## config.mk

```make
export PLATFORM = asap7
export DESIGN_NAME = vga_frame_streamer
export DESIGN_NICKNAME = d
export VERILOG_FILES = /design/src/rtl/vga_pkg.sv /design/src/rtl/vga_cfg_shadow.sv /design/src/rtl/vga_frame_streamer.sv
export SDC_FILE = /design/constraint.sdc
export NUM_CORES = 1
export LEC_CHECK = 0
export BUFFER_PORTS_ARGS = -buffer_cell BUFx2_ASAP7_75t_R
export CAP_MARGIN = 10
export CORE_UTILIZATION = 50
export CORNER = WC
export CTS_CLUSTER_DIAMETER = 30
export CTS_CLUSTER_SIZE = 25
export DETAILED_ROUTE_END_ITERATION = 10
export HOLD_SLACK_MARGIN = 8.0
export PLACE_DENSITY = 0.79
export SETUP_SLACK_MARGIN = 2.0
export SLEW_MARGIN = 15
export SYNTH_ARGS = -nofsm -noshare
export SYNTH_HDL_FRONTEND = slang
export SYNTH_HIERARCHICAL = 1
export SYNTH_MINIMUM_KEEP_SIZE = 0
export SYNTH_SLANG_ARGS = --single-unit
```

## constraint.sdc

```tcl
# times in ps, capacitances in fF
create_clock -name clk -period 1840 [get_ports clk]
set_input_delay 276 -clock clk [delete_from_list [all_inputs] [get_ports clk]]
set_output_delay 276 -clock clk [all_outputs]
set_load 0.5 [all_outputs]
```

## src/rtl/vga_pkg.sv

```systemverilog
// Shared constants, types and helpers for the VGA frame streamer.
package vga_pkg;

    localparam int unsigned H_ACTIVE = 640;
    localparam int unsigned V_ACTIVE = 480;

    typedef struct packed {
        logic [7:0] r;
        logic [7:0] g;
        logic [7:0] b;
    } rgb_t;

    typedef enum logic [0:0] {
        StIdle,
        StPend
    } cfg_state_e;

    // Upscale code to shift amount; the reserved code 3 behaves like 4x.
    function automatic logic [1:0] scale_shift(input logic [1:0] cfg_scale);
        return (cfg_scale == 2'd3) ? 2'd2 : cfg_scale;
    endfunction

endpackage

```

## src/rtl/vga_cfg_shadow.sv

```systemverilog
// Config handshake: captures a new base/scale into a shadow copy and promotes it
// to the active copy only on a vsync assertion edge, so a frame never tears.
module vga_cfg_shadow
    import vga_pkg::*;
#(
    parameter bit SYNC_ACT_LOW = 1'b1
) (
    input  logic        clk,
    input  logic        reset,
    input  logic        pix_ce,
    input  logic        vsync_in,
    input  logic        cfg_valid,
    input  logic [31:0] cfg_base,
    input  logic [1:0]  cfg_scale,
    output logic        cfg_ready,
    output logic [31:0] act_base,
    output logic [1:0]  act_shift,
    output logic        frame_start
);

    cfg_state_e  state_q, state_d;
    logic [31:0] shadow_base_q, act_base_q;
    logic [1:0]  shadow_shift_q, act_shift_q;
    logic        vs_act, vs_prev_q, vs_edge, frame_start_q;

    // vs_prev_q holds the active-level view of vsync, so 0 means inactive.
    assign vs_act  = SYNC_ACT_LOW ? ~vsync_in : vsync_in;
    assign vs_edge = pix_ce & vs_act & ~vs_prev_q;

    always_ff @(posedge clk) begin
        if (reset) begin
            state_q <= StIdle;
        end else begin
            state_q <= state_d;
        end
    end

    always_comb begin
        state_d = state_q;
        unique case (state_q)
            StIdle:  if (cfg_valid) state_d = StPend;
            StPend:  if (vs_edge) state_d = StIdle;
            default: state_d = StIdle;
        endcase
    end

    always_comb begin
        cfg_ready = (state_q == StIdle);
    end

    always_ff @(posedge clk) begin
        if (reset) begin
            vs_prev_q      <= 1'b0;
            frame_start_q  <= 1'b0;
            shadow_base_q  <= '0;
            shadow_shift_q <= '0;
            act_base_q     <= '0;
            act_shift_q    <= '0;
        end else begin
            frame_start_q <= vs_edge;
            if (pix_ce) begin
                vs_prev_q <= vs_act;
            end
            if (state_q == StIdle && cfg_valid) begin
                shadow_base_q  <= cfg_base;
                shadow_shift_q <= scale_shift(cfg_scale);
            end
            if (state_q == StPend && vs_edge) begin
                act_base_q  <= shadow_base_q;
                act_shift_q <= shadow_shift_q;
            end
        end
    end

    assign act_base    = act_base_q;
    assign act_shift   = act_shift_q;
    assign frame_start = frame_start_q;

endmodule

```

## src/rtl/vga_frame_streamer.sv

```systemverilog
// Framebuffer-to-VGA streamer: two-stage pixel pipeline (address, then data)
// with syncs delayed alongside so they stay aligned with the RGB output.
module vga_frame_streamer
    import vga_pkg::*;
#(
    parameter int unsigned IMG_W        = 100,
    parameter int unsigned IMG_H        = 100,
    parameter int unsigned X0           = 0,
    parameter int unsigned Y0           = 0,
    parameter int unsigned BPP          = 3,
    parameter int unsigned ELEM_W       = 32,
    parameter logic [23:0] BG_RGB       = 24'h000000,
    parameter bit          SYNC_ACT_LOW = 1'b1
) (
    input  logic                  clk,
    input  logic                  reset,
    input  logic                  pix_ce,
    input  logic [9:0]            x,
    input  logic [9:0]            y,
    input  logic                  video_on,
    input  logic                  hsync_in,
    input  logic                  vsync_in,
    input  logic                  cfg_valid,
    input  logic [31:0]           cfg_base,
    input  logic [1:0]            cfg_scale,
    output logic                  cfg_ready,
    output logic [31:0]           mem_addr,
    input  logic [3*ELEM_W-1:0]   mem_rdata,
    output logic                  hsync,
    output logic                  vsync,
    output logic [7:0]            r,
    output logic [7:0]            g,
    output logic [7:0]            b,
    output logic                  frame_start
);

    localparam logic [31:0] ROW_STRIDE = 32'(IMG_W * BPP);
    localparam logic [31:0] PIX_STRIDE = 32'(BPP);
    localparam logic        SYNC_IDLE  = SYNC_ACT_LOW;

    logic [31:0] act_base;
    logic [1:0]  act_shift;

    vga_cfg_shadow #(
        .SYNC_ACT_LOW(SYNC_ACT_LOW)
    ) u_cfg (
        .clk        (clk),
        .reset      (reset),
        .pix_ce     (pix_ce),
        .vsync_in   (vsync_in),
        .cfg_valid  (cfg_valid),
        .cfg_base   (cfg_base),
        .cfg_scale  (cfg_scale),
        .cfg_ready  (cfg_ready),
        .act_base   (act_base),
        .act_shift  (act_shift),
        .frame_start(frame_start)
    );

    logic [31:0] x_pos, y_pos, win_w, win_h, x_off, y_off, addr_d;
    logic [32:0] x_diff, y_diff;
    logic        in_win;

    assign x_pos = 32'(x);
    assign y_pos = 32'(y);
    assign win_w = 32'(IMG_W) << act_shift;
    assign win_h = 32'(IMG_H) << act_shift;

    // 33-bit differences: bit 32 set means the pixel lies above/left of the origin.
    assign x_diff = {1'b0, x_pos} - {1'b0, 32'(X0)};
    assign y_diff = {1'b0, y_pos} - {1'b0, 32'(Y0)};

    assign in_win = video_on && !x_diff[32] && !y_diff[32]
                    && (x_diff[31:0] < win_w) && (y_diff[31:0] < win_h)
                    && (x_pos < H_ACTIVE) && (y_pos < V_ACTIVE);

    assign x_off  = x_diff[31:0] >> act_shift;
    assign y_off  = y_diff[31:0] >> act_shift;
    assign addr_d = act_base + y_off * ROW_STRIDE + x_off * PIX_STRIDE;

    logic [31:0] mem_addr_q;
    logic        s1_video_q, s1_win_q, s1_hs_q, s1_vs_q;

    always_ff @(posedge clk) begin
        if (reset) begin
            mem_addr_q <= '0;
            s1_video_q <= 1'b0;
            s1_win_q   <= 1'b0;
            s1_hs_q    <= SYNC_IDLE;
            s1_vs_q    <= SYNC_IDLE;
        end else if (pix_ce) begin
            if (in_win) begin
                mem_addr_q <= addr_d;
            end
            s1_video_q <= video_on;
            s1_win_q   <= in_win;
            s1_hs_q    <= hsync_in;
            s1_vs_q    <= vsync_in;
        end
    end

    rgb_t rgb_d, rgb_q;
    logic hs_q, vs_q;

    always_comb begin
        rgb_d = '0;
        if (s1_video_q && !s1_win_q) begin
            rgb_d = rgb_t'(BG_RGB);
        end else if (s1_video_q) begin
            rgb_d.r = mem_rdata[7:0];
            rgb_d.g = mem_rdata[ELEM_W +: 8];
            rgb_d.b = mem_rdata[2*ELEM_W +: 8];
        end
    end

    always_ff @(posedge clk) begin
        if (reset) begin
            rgb_q <= '0;
            hs_q  <= SYNC_IDLE;
            vs_q  <= SYNC_IDLE;
        end else if (pix_ce) begin
            rgb_q <= rgb_d;
            hs_q  <= s1_hs_q;
            vs_q  <= s1_vs_q;
        end
    end

    // Only the low byte of each element carries a colour channel.
    logic unused_rdata;
    assign unused_rdata = ^mem_rdata;

    assign mem_addr = mem_addr_q;
    assign r        = rgb_q.r;
    assign g        = rgb_q.g;
    assign b        = rgb_q.b;
    assign hsync    = hs_q;
    assign vsync    = vs_q;

endmodule

```

## asap7_excerpts/config.mk

```make
# Some lines of asap7/config.mk
# A value set with ?= is a default, which the design's own settings replace.
export DONT_USE_CELLS          = *x1p*_ASAP7* *xp*_ASAP7*
export DONT_USE_CELLS          += SDF* ICG*
export IO_PLACER_H             ?= M4
export IO_PLACER_V             ?= M5
export PLACE_DENSITY ?= 0.60
export MIN_ROUTING_LAYER       ?= M2
export MIN_CLK_ROUTING_LAYER   ?= M4
export MAX_ROUTING_LAYER       ?= M7
```

## asap7_excerpts/tech.lef

```lef
# Some lines of asap7/lef/asap7_tech_1x_201209.lef
LAYER M2
  TYPE ROUTING ;
  DIRECTION HORIZONTAL ;
  WIDTH 0.018 ;
  PITCH 0.045 0.036 ;
END M2
LAYER M3
  TYPE ROUTING ;
  DIRECTION VERTICAL ;
  PITCH 0.036 ;
  WIDTH 0.018 ;
END M3
LAYER M4
  TYPE ROUTING ;
  DIRECTION HORIZONTAL ;
  PITCH 0.048 ;
  WIDTH 0.024 ;
END M4
LAYER M5
  TYPE ROUTING ;
  DIRECTION VERTICAL ;
  PITCH 0.048 ;
  WIDTH 0.024 ;
END M5
LAYER M6
  TYPE ROUTING ;
  DIRECTION HORIZONTAL ;
  PITCH 0.064 ;
  WIDTH 0.032 ;
END M6
LAYER M7
  TYPE ROUTING ;
  DIRECTION VERTICAL ;
  PITCH 0.064 ;
  WIDTH 0.032 ;
  TYPE ROUTING ;
  DIRECTION VERTICAL ;
END M7
# Some lines of asap7/lef/asap7sc7p5t_28_R_1x_220121a.lef
SITE asap7sc7p5t
  CLASS CORE ;
  SIZE 0.054 BY 0.270 ;
END asap7sc7p5t
```

## asap7_excerpts/setRC.tcl

```tcl
# Some lines of asap7/setRC.tcl
# Resistance in kohm and capacitance in fF, per um of wire. Final timing uses extracted values instead.
set_layer_rc -layer M2 -resistance 4.62311E-02 -capacitance 1.84542E-01
set_layer_rc -layer M3 -resistance 3.63251E-02 -capacitance 1.53955E-01
set_layer_rc -layer M4 -resistance 2.03083E-02 -capacitance 1.89434E-01
set_layer_rc -layer M5 -resistance 1.93005E-02 -capacitance 1.71593E-01
set_layer_rc -layer M6 -resistance 1.18619E-02 -capacitance 1.76146E-01
set_layer_rc -layer M7 -resistance 1.25311E-02 -capacitance 1.47030E-01
set_wire_rc -signal -resistance 3.23151E-02 -capacitance 1.73323E-01
set_wire_rc -clock -resistance 5.13971E-02 -capacitance 1.44549E-01
```

## asap7_excerpts/cells.lib

```liberty
/* An excerpt, not the whole library; the values are those that the flow read. It holds, for a
   selection of cell families, the type with the most total area after synthesis of the first run.
   Some cells of the worst setup path after synthesis of the first run are included. Some of that
   path's arcs have their delay table, in full. Where several tables fit an arc's edges, the slowest
   sets its delay; tables that set no delay on this path are left out. Further tables are examples,
   with their first few index points only. Units and nominal conditions, the same in each file, are
   given once. Everything else is left out. */
/* asap7/lib/NLDM/asap7sc7p5t_AO_RVT_SS_nldm_211120.lib.gz */
library (asap7sc7p5t_AO_RVT_SS_nldm_211120) {
  delay_model : table_lookup;
  capacitive_load_unit (1,ff);
  leakage_power_unit : "1pW";
  time_unit : "1ps";
  voltage_unit : "1V";
  nom_temperature : 100;
  nom_voltage : 0.63;
  operating_conditions (PVT_0P63V_100C) {
    process : 1;
    temperature : 100;
    voltage : 0.63;
  }
  cell (AO21x1_ASAP7_75t_R) {
    area : 0.08748;
    leakage_power () {
      value : 1595.57;
    }
    pin (Y) {
      direction : output;
      function : "(A1 * A2) + (B)";
    }
    pin (A1) {
      direction : input;
      capacitance : 0.514506;
    }
    pin (A2) {
      direction : input;
      capacitance : 0.528252;
    }
    pin (B) {
      direction : input;
      capacitance : 0.529141;
    }
  }
}
/* asap7/lib/NLDM/asap7sc7p5t_INVBUF_RVT_SS_nldm_220122.lib.gz */
library (asap7sc7p5t_INVBUF_RVT_SS_nldm_211120) {
  lu_table_template (delay_template_7x7_x1) {
    variable_1 : input_net_transition;
    variable_2 : total_output_net_capacitance;
  }
  cell (BUFx2_ASAP7_75t_R) {
    area : 0.0729;
    pin (Y) {
      direction : output;
      function : "A";
      timing () {
        related_pin : "A";
        timing_sense : positive_unate;
        timing_type : combinational;
        cell_rise (delay_template_7x7_x1) {
          index_1 ("5, 10, 20, 40, 80, 160, 320");
          index_2 ("1.44, 2.88, 5.76, 11.52, 23.04, 46.08, 92.16");
          values ( \
            "24.4071, 29.7048, 39.3654, 58.0474, 95.0163, 168.819, 316.285", \
            "26.3042, 31.6256, 41.1868, 59.9505, 96.839, 170.67, 318.201", \
            "29.897, 35.1704, 44.8399, 63.53, 100.531, 174.337, 321.807", \
            "36.702, 41.9959, 51.6744, 70.2806, 107.291, 181.112, 328.579", \
            "46.8935, 52.3365, 62.1418, 80.8792, 117.768, 191.583, 339.081", \
            "60.9308, 66.7068, 76.5867, 95.437, 132.318, 205.994, 353.48", \
            "79.8397, 86.3696, 96.8407, 115.442, 152.355, 226.391, 373.977" \
          );
        }
      }
    }
    pin (A) {
      direction : input;
      capacitance : 0.5065;
    }
  }
  cell (INVx1_ASAP7_75t_R) {
    area : 0.04374;
    leakage_power () {
      value : 707.158;
    }
    pin (Y) {
      direction : output;
      function : "!A";
    }
    pin (A) {
      direction : input;
      capacitance : 0.578766;
    }
  }
}
/* asap7/lib/NLDM/asap7sc7p5t_OA_RVT_SS_nldm_211120.lib.gz */
library (asap7sc7p5t_OA_RVT_SS_nldm_211120) {
  lu_table_template (delay_template_7x7_x1) {
    variable_1 : input_net_transition;
    variable_2 : total_output_net_capacitance;
  }
  power_lut_template (power_template_7x7_x1) {
    variable_1 : input_transition_time;
    variable_2 : total_output_net_capacitance;
  }
  cell (OA211x2_ASAP7_75t_R) {
    area : 0.11664;
    leakage_power () {
      value : 2244.72;
    }
    pin (Y) {
      direction : output;
      function : "(A1 * B * C) + (A2 * B * C)";
      timing () {
        related_pin : "B";
        timing_sense : positive_unate;
        timing_type : combinational;
        when : "(A1 * A2 * C)";
        cell_fall (delay_template_7x7_x1) {
          index_1 ("5, 10, 20, 40, 80, 160, 320");
          index_2 ("1.44, 2.88, 5.76, 11.52, 23.04, 46.08, 92.16");
          values ( \
            "52.6754, 58.8834, 68.6641, 84.8274, 114.046, 170.411, 282.341", \
            "54.3689, 60.5942, 70.3764, 86.6268, 115.854, 172.225, 284.156", \
            "57.5715, 63.7942, 73.5612, 89.8033, 119.07, 175.448, 287.356", \
            "64.5959, 70.8144, 80.6286, 96.8584, 126.142, 182.533, 294.458", \
            "79.7972, 85.8514, 95.6142, 111.83, 141.093, 197.478, 309.389", \
            "105.545, 112.206, 122.343, 138.857, 168.102, 224.511, 336.308", \
            "141.372, 148.87, 160.256, 177.742, 207.79, 264.297, 376.009" \
          );
        }
      }
      internal_power () {
        related_pin : "C";
        when : "(!A1 * A2 * B)";
        rise_power (power_template_7x7_x1) {
          index_1 ("5, 10, 20");
          index_2 ("1.44, 2.88, 5.76");
          values ( \
            "0.144204, 0.147983, 0.153356", \
            "0.143526, 0.147316, 0.152739", \
            "0.142332, 0.146423, 0.15177" \
          );
        }
      }
    }
    pin (A1) {
      direction : input;
      capacitance : 0.452518;
    }
    pin (A2) {
      direction : input;
      capacitance : 0.481403;
    }
    pin (B) {
      direction : input;
      capacitance : 0.364942;
    }
    pin (C) {
      direction : input;
      capacitance : 0.375156;
    }
  }
}
/* asap7/lib/NLDM/asap7sc7p5t_SEQ_RVT_SS_nldm_220123.lib */
library (asap7sc7p5t_SEQ_RVT_SS_nldm_220123) {
  power_lut_template (passive_power_template_7x1) {
    variable_1 : input_transition_time;
  }
  cell (DFFHQNx1_ASAP7_75t_R) {
    area : 0.2916;
    leakage_power () {
      value : 3148.24;
    }
    pin (QN) {
      direction : output;
      function : "IQN";
    }
    pin (CLK) {
      direction : input;
      capacitance : 0.446638;
      internal_power () {
        when : "(!D * !QN)";
        fall_power (passive_power_template_7x1) {
          index_1 ("5, 10, 20");
          values ( \
            "0.451302, 0.449199, 0.445102" \
          );
        }
      }
    }
    pin (D) {
      direction : input;
      capacitance : 0.524726;
    }
    ff (IQN,IQNN) {
      clocked_on : "CLK";
      next_state : "!D";
    }
  }
}
/* asap7/lib/NLDM/asap7sc7p5t_SIMPLE_RVT_SS_nldm_211120.lib.gz */
library (asap7sc7p5t_SIMPLE_RVT_SS_nldm_211120) {
  cell (NAND2x1_ASAP7_75t_R) {
    area : 0.08748;
    leakage_power () {
      value : 1019.9;
    }
    pin (Y) {
      direction : output;
      function : "(!A) + (!B)";
    }
    pin (A) {
      direction : input;
      capacitance : 0.924899;
    }
    pin (B) {
      direction : input;
      capacitance : 0.924444;
    }
  }
}
```

### Cells and area after synthesis of the first run, for the excerpt's cell types

Cells by type:

| cell type | count | area (sq um) |
|---|---|---|
| DFFHQNx1 | 133 | 38.783 |
| OA211x2 | 114 | 13.297 |
| INVx1 | 192 | 8.398 |
| AO21x1 | 89 | 7.786 |
| NAND2x1 | 88 | 7.698 |
| BUFx2 | 105 | 7.654 |
| types not in the excerpt (41) | 568 | 69.736 |
| total | 1289 | 153.352 |

### Slew, load and delay along the worst setup path after synthesis of the first run

OpenSTA, ideal clock, no wires.

| launch | value |
|---|---|
| path type | input -> register |
| input arrival | 276.0 ps |

Arcs:

| cell type | pins | transitions | input slew (ps) | load capacitance (fF) | cell delay (ps) | output arrival (ps) |
|---|---|---|---|---|---|---|
| BUFx2 | A to Y | rise to rise | 0.0 | 6.11 | 38.7 | 314.7 |
| NAND2x1 | B to Y | rise to fall | 48.7 | 0.36 | 16.0 | 330.7 |
| OA211x2 | B to Y | fall to fall | 17.5 | 0.98 | 54.8 | 385.4 |
| OR2x2 | A to Y | fall to fall | 22.1 | 0.51 | 36.5 | 422.0 |
| BUFx2 | A to Y | fall to fall | 13.0 | 5.08 | 41.1 | 463.1 |
| XOR2x2 | B to Y | fall to rise | 32.3 | 1.41 | 57.3 | 520.4 |
| XNOR2x2 | A to Y | rise to fall | 21.4 | 1.40 | 56.2 | 576.6 |
| FAx1 | CI to CON | fall to rise | 18.7 | 2.77 | 58.4 | 635.0 |
| FAx1 | CON to SN | rise to fall | 109.3 | 1.06 | 40.4 | 675.4 |
| INVx1 | A to Y | fall to rise | 49.2 | 2.39 | 36.1 | 711.5 |
| FAx1 | B to CON | rise to fall | 45.6 | 1.13 | 39.4 | 750.9 |
| INVx1 | A to Y | fall to rise | 45.2 | 1.39 | 27.5 | 778.4 |
| (+9 left out) | -- | -- | -- | -- | -- | -- |
| INVx1 | A to Y | fall to rise | 20.2 | 0.88 | 16.4 | 1172.5 |
| MAJx2 | C to Y | rise to rise | 19.1 | 0.88 | 34.8 | 1207.4 |
| MAJx2 | C to Y | rise to rise | 19.5 | 2.72 | 42.4 | 1249.8 |
| NAND2x1 | B to Y | rise to fall | 30.6 | 0.51 | 14.5 | 1264.3 |
| OR3x1 | C to Y | fall to fall | 27.3 | 2.20 | 57.9 | 1322.2 |
| OA211x2 | B to Y | fall to fall | 34.4 | 1.36 | 62.3 | 1384.5 |
| OAI22x1 | B1 to Y | fall to rise | 24.1 | 1.43 | 27.0 | 1411.5 |
| AO22x2 | B2 to Y | rise to rise | 40.9 | 1.47 | 42.3 | 1453.7 |
| AO22x2 | A2 to Y | rise to rise | 20.1 | 4.24 | 47.6 | 1501.3 |
| XNOR2x1 | A to Y | rise to rise | 38.8 | 0.48 | 36.8 | 1538.2 |
| OA211x2 | A2 to Y | rise to rise | 24.4 | 1.12 | 41.5 | 1579.6 |
| BUFx6f | A to Y | rise to rise | 20.4 | 0.52 | 23.2 | 1602.8 |

| end of the path | value |
|---|---|
| arrival time | 1602.8 ps |
| data required time | 1813.2 ps |
| path slack | 210.4 ps |

==> flow_summary.yaml, run 1 <==
run_status:
  status: "completed"
final_layout:
  diodes: 0
  design_area_um2: 159
  drive_gt1_frac: 0.452
  final_util: 0.529
  syn_to_final_growth_pct: 3.95
  nets: 1494
floorplan:
  die_x_um: 19.5
  rows: 64
  die-area_um2: 381
  die_h_um: 19.5
  core_area_um2: 301
  ios: 217
  start_util: 0.509
power_and_ir_drop:
  power_per_cell_area_nw_per_um2: 2040
  leakage_nw: 2000
  ir_worst_vdd_mv: 1.65
  total_power_w: 0.000326
clock_network:
  clockBufferDepth: 2
  cts_tree: "done"
  cts_buffers: 17
  holdBufCountCts: 0
  post-cts-setup-buffers: 0
  clock_latency_ps: 128
  cts_max_level: 4
  cts-resized-gates: 0
  clk_pin_slew_worst_paths_ps: 23
  root_buffer: "BUFx4"
  clkSinkCount: 133
timing:
  hold-worst-slack_ps: 98.1
  setup_viol: 0
  fin_crit_sh: 0.913
  setup_tns_ps: 0
  worst_slew_pin_slew_ps: 249
  final.setup_skew_ps: 10.9
  clock.fmax_ghz: 0.595
  drv_slew: 0
  hold_viol_final: 0
  min_period_ps: 1679
  slew-limit-headroom: 0.222
  rsz0062_at_grt: "no"
route:
  routed_via_density: 7.24
  drt_pass1_iterations: 5
  antenna_left: 0
  routed_wl_um: 2850
  drt_iter0_drc: 304
  wl_per_cell_um: 1.97
  vias: 10450
  drc_errors: 0
synthesis:
  synthArstFlopShare: 0
  syn_area_um2: 153
  synth_commonest_cells: "192 x INVx1, 133 x DFFHQNx1, 114 x OA211x2, 105 x BUFx2, 89 x AO21x1"
  yosysSeqAreaShare: 0.253
  synth_warnings: 33
  synth.distinct_cells: 47
  yosysMostFrequentCell: "INVx1"
  synth_area_per_cell_um2: 0.119
  synth_largest_area_cell: "DFFHQNx1"
  synthFlopType: "DFFHQNx1"
  synth_nets: 1480
  postSynthCellCount: 1289
  ys_ff_latch: 133
  synth_top_area_share: 0.253
  post_synth_main_area_contributors: "DFFHQNx1 25%, OA211x2 8.7%, INVx1 5.5%"
global_route:
  grt_pass1_wl_um: 4540
  grt_pass1_vias: 9484
  grt_use_total: 0.0902
  grt_max_degree: 49
  grt_overflow: 0
worst_setup_path:
  cp-startpoint: "u_cfg/act_shift[1]"
  cp-end-kind: "flip-flop"
  required_ps: 1943
  crit_slowest_cell: "FAx1"
  critPathMaxFanout: 18
  r2r_slack_ps: 161
  reg2reg_depth: 28
  rr_endpoint: "mem_addr[19]"
  critPathMaxStageDelay_ps: 131
  endpoint: "mem_addr[19]"
  path_common_cell: "FAx1"
  worstPathArrival_ps: 1783
  start_kind: "flip-flop"
  r2r-start: "u_cfg/act_shift[1]"
  crit_type: "reg -> reg"
place:
  portBuffers: 144
  placed_cell_area_um2: 153
  place_congestion: 0.573
  hpwl_um: 2140
hold_path:
  min_path_type: "reg -> reg"
run:
  maxCapViolCount: 0
[per-stage QoR]
stage,instances,setup slack (ps)
5_1_grt,1443,93.7
2_1_floorplan,1289,210
3_3_place_gp,1408,107
3_5_place_dp,1408,81.7
6_report,1443,161
4_1_cts,1439,168
[cells by family after synthesis]
kind of cell               synth area share
xor gates and xnor gates             0.0813
adders and majority gates            0.0692
AOI/OAI and AO/OA                     0.257
DFF                                   0.253
buffers and inverters                 0.167
and+or+nand+nor                       0.172
[worst min-delay path by stage]
stage,start,to,slack [ps],depth (start not counted)
after floorplan,hsync,hsync,93,2
after global placement,hsync,hsync,96,2
after detailed placement,vsync,vsync,96,2
after CTS,vsync,vsync,97,2
after global routing,vsync,vsync,101,2
final,vsync,vsync,98,2
[final cells by class]
type,instances,area [µm²]
tap,128,3.73
timing repair buffer,157,11.9
clock buffer,20,4.21
sequential,133,38.8
fill,1507,142
inverter,225,10.5
clock inverter,11,1.28
multi-input combinational,769,88.9
[report_power, final]
group	switching, W	internal, W	leakage [nW]	total (W)
sequential	0.00000156	0.0000707	351	0.0000726
combinational	0.0000846	0.0000962	1550	0.000182
clock	0.0000300	0.0000407	106	0.0000708
total	0.000116	0.000208	2000	0.000326
[worst max-delay path: cells and delay by family, from the launching register on]
kind / cells / cell delay, ps
adder cells (fa/ha/maj): 9 / 664
buffers and inverters: 7 / 319
AO/OA/AOI/OAI: 6 / 276
AND/OR/NAND/NOR: 4 / 190
XOR/XNOR: 2 / 116
flip-flops: 1 / 81
[layer usage]
metal  wire [µm]  track usage
M2          1100        0.214
M3          1400        0.180
M4           281       0.0240
M5            71       0.0207
M6             0            0
M7             0            0
[flip-flops by register name (all words and copies together), names as in the netlist]
name                  flops
u_cfg/shadow_base_q      32
u_cfg/state_q             1
vsync                     1
s1_win_q                  1
s1_video_q                1
u_cfg/frame_start         1
u_cfg/act_base           32
u_cfg/vs_prev_q           1
hsync                     1
s1_vs_q                   1
g                         8
b                         8
u_cfg/shadow_shift_q      2
r                         8
u_cfg/act_shift           2
s1_hs_q                   1
mem_addr                 32
[layout by cell type (no fill, tap or decap), types with 29 or more instances in the layout]
cell / n
INVx1: 188
BUFx2: 153
DFFHQNx1: 133
OA211x2: 114
AO21x1: 89
NAND2x1: 88
AND2x2: 68
XNOR2x2: 46
OA21x2: 34
FAx1: 34
AND3x1: 33
OR3x1: 29
OR2x2: 29
No activity file was read; power rests on OpenSTA's default activity.
==> inputs of run 2 (changes only) <==
==> constraint.sdc (replaced) <==
# times in ps, capacitances in fF
create_clock -name clk -period 1750 [get_ports clk]
set_input_delay 262.5 -clock clk [delete_from_list [all_inputs] [get_ports clk]]
set_output_delay 262.5 -clock clk [all_outputs]
set_load 0.5 [all_outputs]
==> run 2 against run 1 <==
  * Clock power grew 4.9%
  * Setup slack lost 46 ps
  * Combinational power grew 5%
  * Flip-flop and latch count is the same
  * Non-clock buffer count is the same
  * Routed wire length is essentially flat
  * Critical path type unchanged
  * Largest cell class unchanged
  * Highest routed layer unchanged
==> flow_summary.yaml, run 2 (same netlist as run 1, synthesis figures left out) <==
run_status:
  status: "completed"
place:
  place_congestion: 0.572
  place_inst: 1410
  hpwl_um: 2140
  post-place-ws_ps: 4.13
  portBuffers: 144
clock_network:
  clkSinkCount: 133
  cts_max_level: 4
  cts_tree: "done"
  clk_pin_slew_worst_paths_ps: 23
  clockBufferDepth: 2
  root_buffer: "BUFx4"
  cts-resized-gates: 0
  cts_buffers: 17
  holdBufCountCts: 0
  post-cts-setup-buffers: 0
  clock_latency_ps: 124
worst_setup_path:
  cp-end-kind: "flip-flop"
  crit_type: "reg -> reg"
  worstPathArrival_ps: 1735
  start_kind: "flip-flop"
  critPathMaxFanout: 20
  required_ps: 1850
floorplan:
  core_area_um2: 301
  die-area_um2: 381
  ios: 217
  die_h_um: 19.5
  die_x_um: 19.5
  start_util: 0.509
  rows: 64
final_layout:
  nets: 1494
  diodes: 0
  layout_commonest_cell: "INVx1"
  syn_to_final_growth_pct: 3.78
  fin_cells: 1444
  final_cell_mix: "188 x INVx1, 156 x BUFx2, 133 x DFFHQNx1, 114 x OA211x2, 89 x AO21x1"
  drive_gt1_frac: 0.453
timing:
  hold_viol_final: 0
  setup_tns_ps: 0
  slew-limit-headroom: 0.205
  rsz0062_at_grt: "no"
  finalWorstSetupSlack_ps: 115
  setup_viol: 0
  final.setup_skew_ps: 7.47
  min_period_ps: 1635
  worst_slew_pin_slew_ps: 254
  clock.fmax_ghz: 0.612
  drv_slew: 0
  fin_crit_sh: 0.934
route:
  antenna_left: 0
  vias: 10432
  drt_pass1_iterations: 4
  routed_via_density: 7.22
  drc_errors: 0
  routed_wl_um: 2850
  drt_iter0_drc: 356
  wl_per_cell_um: 1.97
power_and_ir_drop:
  power_per_cell_area_nw_per_um2: 2140
  total_power_w: 0.000341
  ir_worst_vdd_mv: 1.32
  leakage_nw: 2000
global_route:
  grt_use_total: 0.0900
  grt_pass1_wl_um: 4580
  grt_pass1_vias: 9565
  grt_max_degree: 61
  grt_overflow: 0
hold_path:
  min_path_type: "reg -> reg"
run:
  maxCapViolCount: 0
-- run 2: cell count changes in the layout (fill, tap and decap cells not counted), sizes merged --
cell,delta
BUF,+5
INV,-4
-- run 2: routing by layer --
metal | global-route usage | up-vias | part of all wire | wire, µm
M5 | 0.0204 | 0 | 0.028 | 79
M7 | 0 | - | 0 | 0
M6 | 0 | 0 | 0 | 0
M3 | 0.175 | 566 | 0.48 | 1360
M1 | - | 4112 | - | -
M2 | 0.221 | 5678 | 0.39 | 1120
M4 | 0.0221 | 76 | 0.10 | 285
-- run 2: stage by stage --
stage / instance area, µm² / util / hold WS [ps]
floorplan: 153 / - / 93.4
global placement: 153 / 0.509 / 96.2
detailed placement: 153 / 0.509 / 97.7
CTS: 159 / 0.527 / 98.4
global route: 159 / 0.528 / 102
finish: 159 / 0.528 / 97.7
-- run 2: final cells by class --
type	count	area (µm²)
Tap cell	128	3.73
Fill cell	1489	142
Multi-Input combinational cell	769	88.9
Sequential cell	133	38.8
Clock buffer	25	4.65
Timing Repair Buffer	157	11.7
Inverter	225	10.5
Clock inverter	7	0.875
-- run 2: where the power goes --
group / internal, W / total [W] / switching (W) / leakage (nW)
Combinational: 0.000101 / 0.000191 / 0.0000880 / 1540
Sequential: 0.0000743 / 0.0000763 / 0.00000163 / 351
Clock: 0.0000443 / 0.0000743 / 0.0000299 / 106
-- run 2: worst paths after layout --
check | from | to | slack (ps) | depth (start not counted)
setup / recovery | u_cfg/act_shift[0] | mem_addr[19] | 115 | 27
hold / removal | hsync | hsync | 98 | 2
setup reg to reg | u_cfg/act_shift[0] | mem_addr[19] | 115 | 27
hold reg to reg | hsync | hsync | 98 | 2
-- run 2: worst max-delay path, cell delays in order, from the launching register on --
cell and delay (ps):
DFFHQNx1 76, INVx1 19, INVx1 96, AO211x2 92, AND2x2 65, INVx2 32
FAx1 94, XNOR2x2 77, FAx1 134, INVx1 53, FAx1 84, INVx1 28
FAx1 120, INVx1 42, FAx1 49, MAJx2 53, MAJx2 47, INVx1 17
MAJx2 36, MAJx2 44, NAND2x1 16, OR3x1 61, OA211x2 65, OAI22x1 29
AO22x2 44, AO22x2 51, XNOR2x1 39, OA211x2 40
==> inputs of run 3 (changes only) <==
--- a/config.mk
+++ b/config.mk
@@ -7,13 +7,13 @@
 export LEC_CHECK = 0
 export BUFFER_PORTS_ARGS = -buffer_cell BUFx2_ASAP7_75t_R
 export CAP_MARGIN = 10
-export CORE_UTILIZATION = 50
+export CORE_UTILIZATION = 30
 export CORNER = WC
 export CTS_CLUSTER_DIAMETER = 30
 export CTS_CLUSTER_SIZE = 25
 export DETAILED_ROUTE_END_ITERATION = 10
 export HOLD_SLACK_MARGIN = 8.0
-export PLACE_DENSITY = 0.79
+export PLACE_DENSITY = 0.55
 export SETUP_SLACK_MARGIN = 2.0
 export SLEW_MARGIN = 15
 export SYNTH_ARGS = -nofsm -noshare
==> run 3 against run 2 <==
  * Non-clock buffer count grew 2
  * First-iteration DRC count shrank 33%
  * Global-route usage shrank 2.5 points
  * Largest power group unchanged
  * Highest routed layer unchanged
==> flow_summary.yaml, run 3 (same netlist as run 1, synthesis figures left out) <==
floorplan:
  ios: 217
  die_h_um: 24.6
  die-area_um2: 606
  core_area_um2: 506
  start_util: 0.303
  die_x_um: 24.6
  rows: 83
route:
  drt_iter0_drc: 240
  drc_errors: 0
  routed_via_density: 7.01
  antenna_left: 0
  routed_wl_um: 3250
  m4_length_um: 255
  vias: 10401
  drt_pass1_iterations: 5
  wl_per_cell_um: 2.19
  wl_m3_um: 1470
  m2_length_um: 1440
timing:
  hold_viol_final: 0
  finalWorstSetupSlack_ps: 131
  setup_viol: 0
  drv_slew: 0
  final.setup_skew_ps: 10.0
  slew-limit-headroom: 0.250
  clock.fmax_ghz: 0.618
  rsz0062_at_grt: "no"
  setup_tns_ps: 0
  fin_crit_sh: 0.925
  min_period_ps: 1619
  hold-worst-slack_ps: 98.3
  worst_slew_pin_slew_ps: 240
global_route:
  grt_pass1_vias: 9333
  grt_max_degree: 41
  grt_pass1_wl_um: 5040
  grt_use_total: 0.0651
  grt_overflow: 0
clock_network:
  clockBufferDepth: 2
  root_buffer: "BUFx8"
  cts-resized-gates: 0
  post-cts-setup-buffers: 0
  clk_pin_slew_worst_paths_ps: 20
  cts_buffers: 17
  holdBufCountCts: 0
  clkSinkCount: 133
  cts_max_level: 4
  clock_latency_ps: 116
  cts_tree: "done"
worst_setup_path:
  critPathMaxFanout: 23
  critPathMaxStageDelay_ps: 125
  worstPathArrival_ps: 1709
  crit_family: "adder cells"
  path_common_cell: "FAx1"
  path_buf_inv: 6
  required_ps: 1840
  crit_slowest_cell: "FAx1"
  cp-end-kind: "flip-flop"
  start_kind: "flip-flop"
  crit_type: "reg -> reg"
place:
  post-place-ws_ps: 39.5
  placed_cell_area_um2: 155
  hpwl_um: 2470
  place_congestion: 0.561
  portBuffers: 144
final_layout:
  final_util: 0.324
  design_area_um2: 164
  final_cell_mix: "188 x INVx1, 157 x BUFx2, 133 x DFFHQNx1, 114 x OA211x2, 89 x AO21x1"
  nets: 1496
  drive_gt1_frac: 0.454
  diodes: 0
  syn_to_final_growth_pct: 6.80
  layout_commonest_cell: "INVx1"
power_and_ir_drop:
  power_per_cell_area_nw_per_um2: 2320
  ir_worst_vdd_mv: 1.09
  leakage_nw: 2070
run_status:
  status: "completed"
run:
  maxCapViolCount: 0
hold_path:
  min_path_type: "reg -> reg"
## run 3: cell count changes in the layout (fill, tap and decap cells not counted), moves of 2 or more
cell	previous run	this run
INVx5	4	2
BUFx16f	0	16
BUFx10	22	1
BUFx24	0	4
CKINVDCx5p33	1	3
INVx6	0	4
## run 3: through the flow
step / cells / total power, W
global placement: 1452 / 0.000270
finish: 1484 / 0.000380
detailed placement: 1452 / 0.000271
global route: 1484 / 0.000394
CTS: 1484 / 0.000383
floorplan: 1289 / 0.000256
## run 3: final timing paths
path | start | endpoint | slack [ps] | cells past startpoint
max | u_cfg/act_shift[1] | mem_addr[19] | 131 | 27
min | s1_vs_q | s1_vs_q | 98 | 2
max reg2reg | u_cfg/act_shift[1] | mem_addr[19] | 131 | 27
min reg2reg | s1_vs_q | s1_vs_q | 98 | 2
## run 3: layout make-up
| type | count | area, µm² |
|---|---|---|
| clock buffer | 22 | 7.26 |
| clock inverter | 10 | 1.71 |
| multi-input combinational | 769 | 88.9 |
| timing repair buffer | 159 | 11.7 |
| tap | 166 | 4.84 |
| inverter | 225 | 10.5 |
| sequential | 133 | 38.8 |
| fill | 2412 | 342 |
## run 3: worst min-delay path, cell delays in order, from the launching register on
cell	delay, ps
DFFHQNx1	74
NAND2x1	14
AO21x1	29
## run 3: routing by layer
layer	global-route usage	vias to the layer above	part of all wire
M7	0	-	0
M6	0	0	0
M5	0.0173	0	0.029
M4	0.0235	73	0.078
M3	0.117	447	0.45
M2	0.162	5765	0.44
M1	-	4116	-
## run 3: where the power goes
| group | leakage (nW) | total, W | internal, W | switching, W |
|---|---|---|---|---|
| Sequential | 351 | 0.0000765 | 0.0000746 | 0.00000163 |
| Combinational | 1540 | 0.000192 | 0.000101 | 0.0000890 |
| Clock | 179 | 0.000112 | 0.0000741 | 0.0000377 |
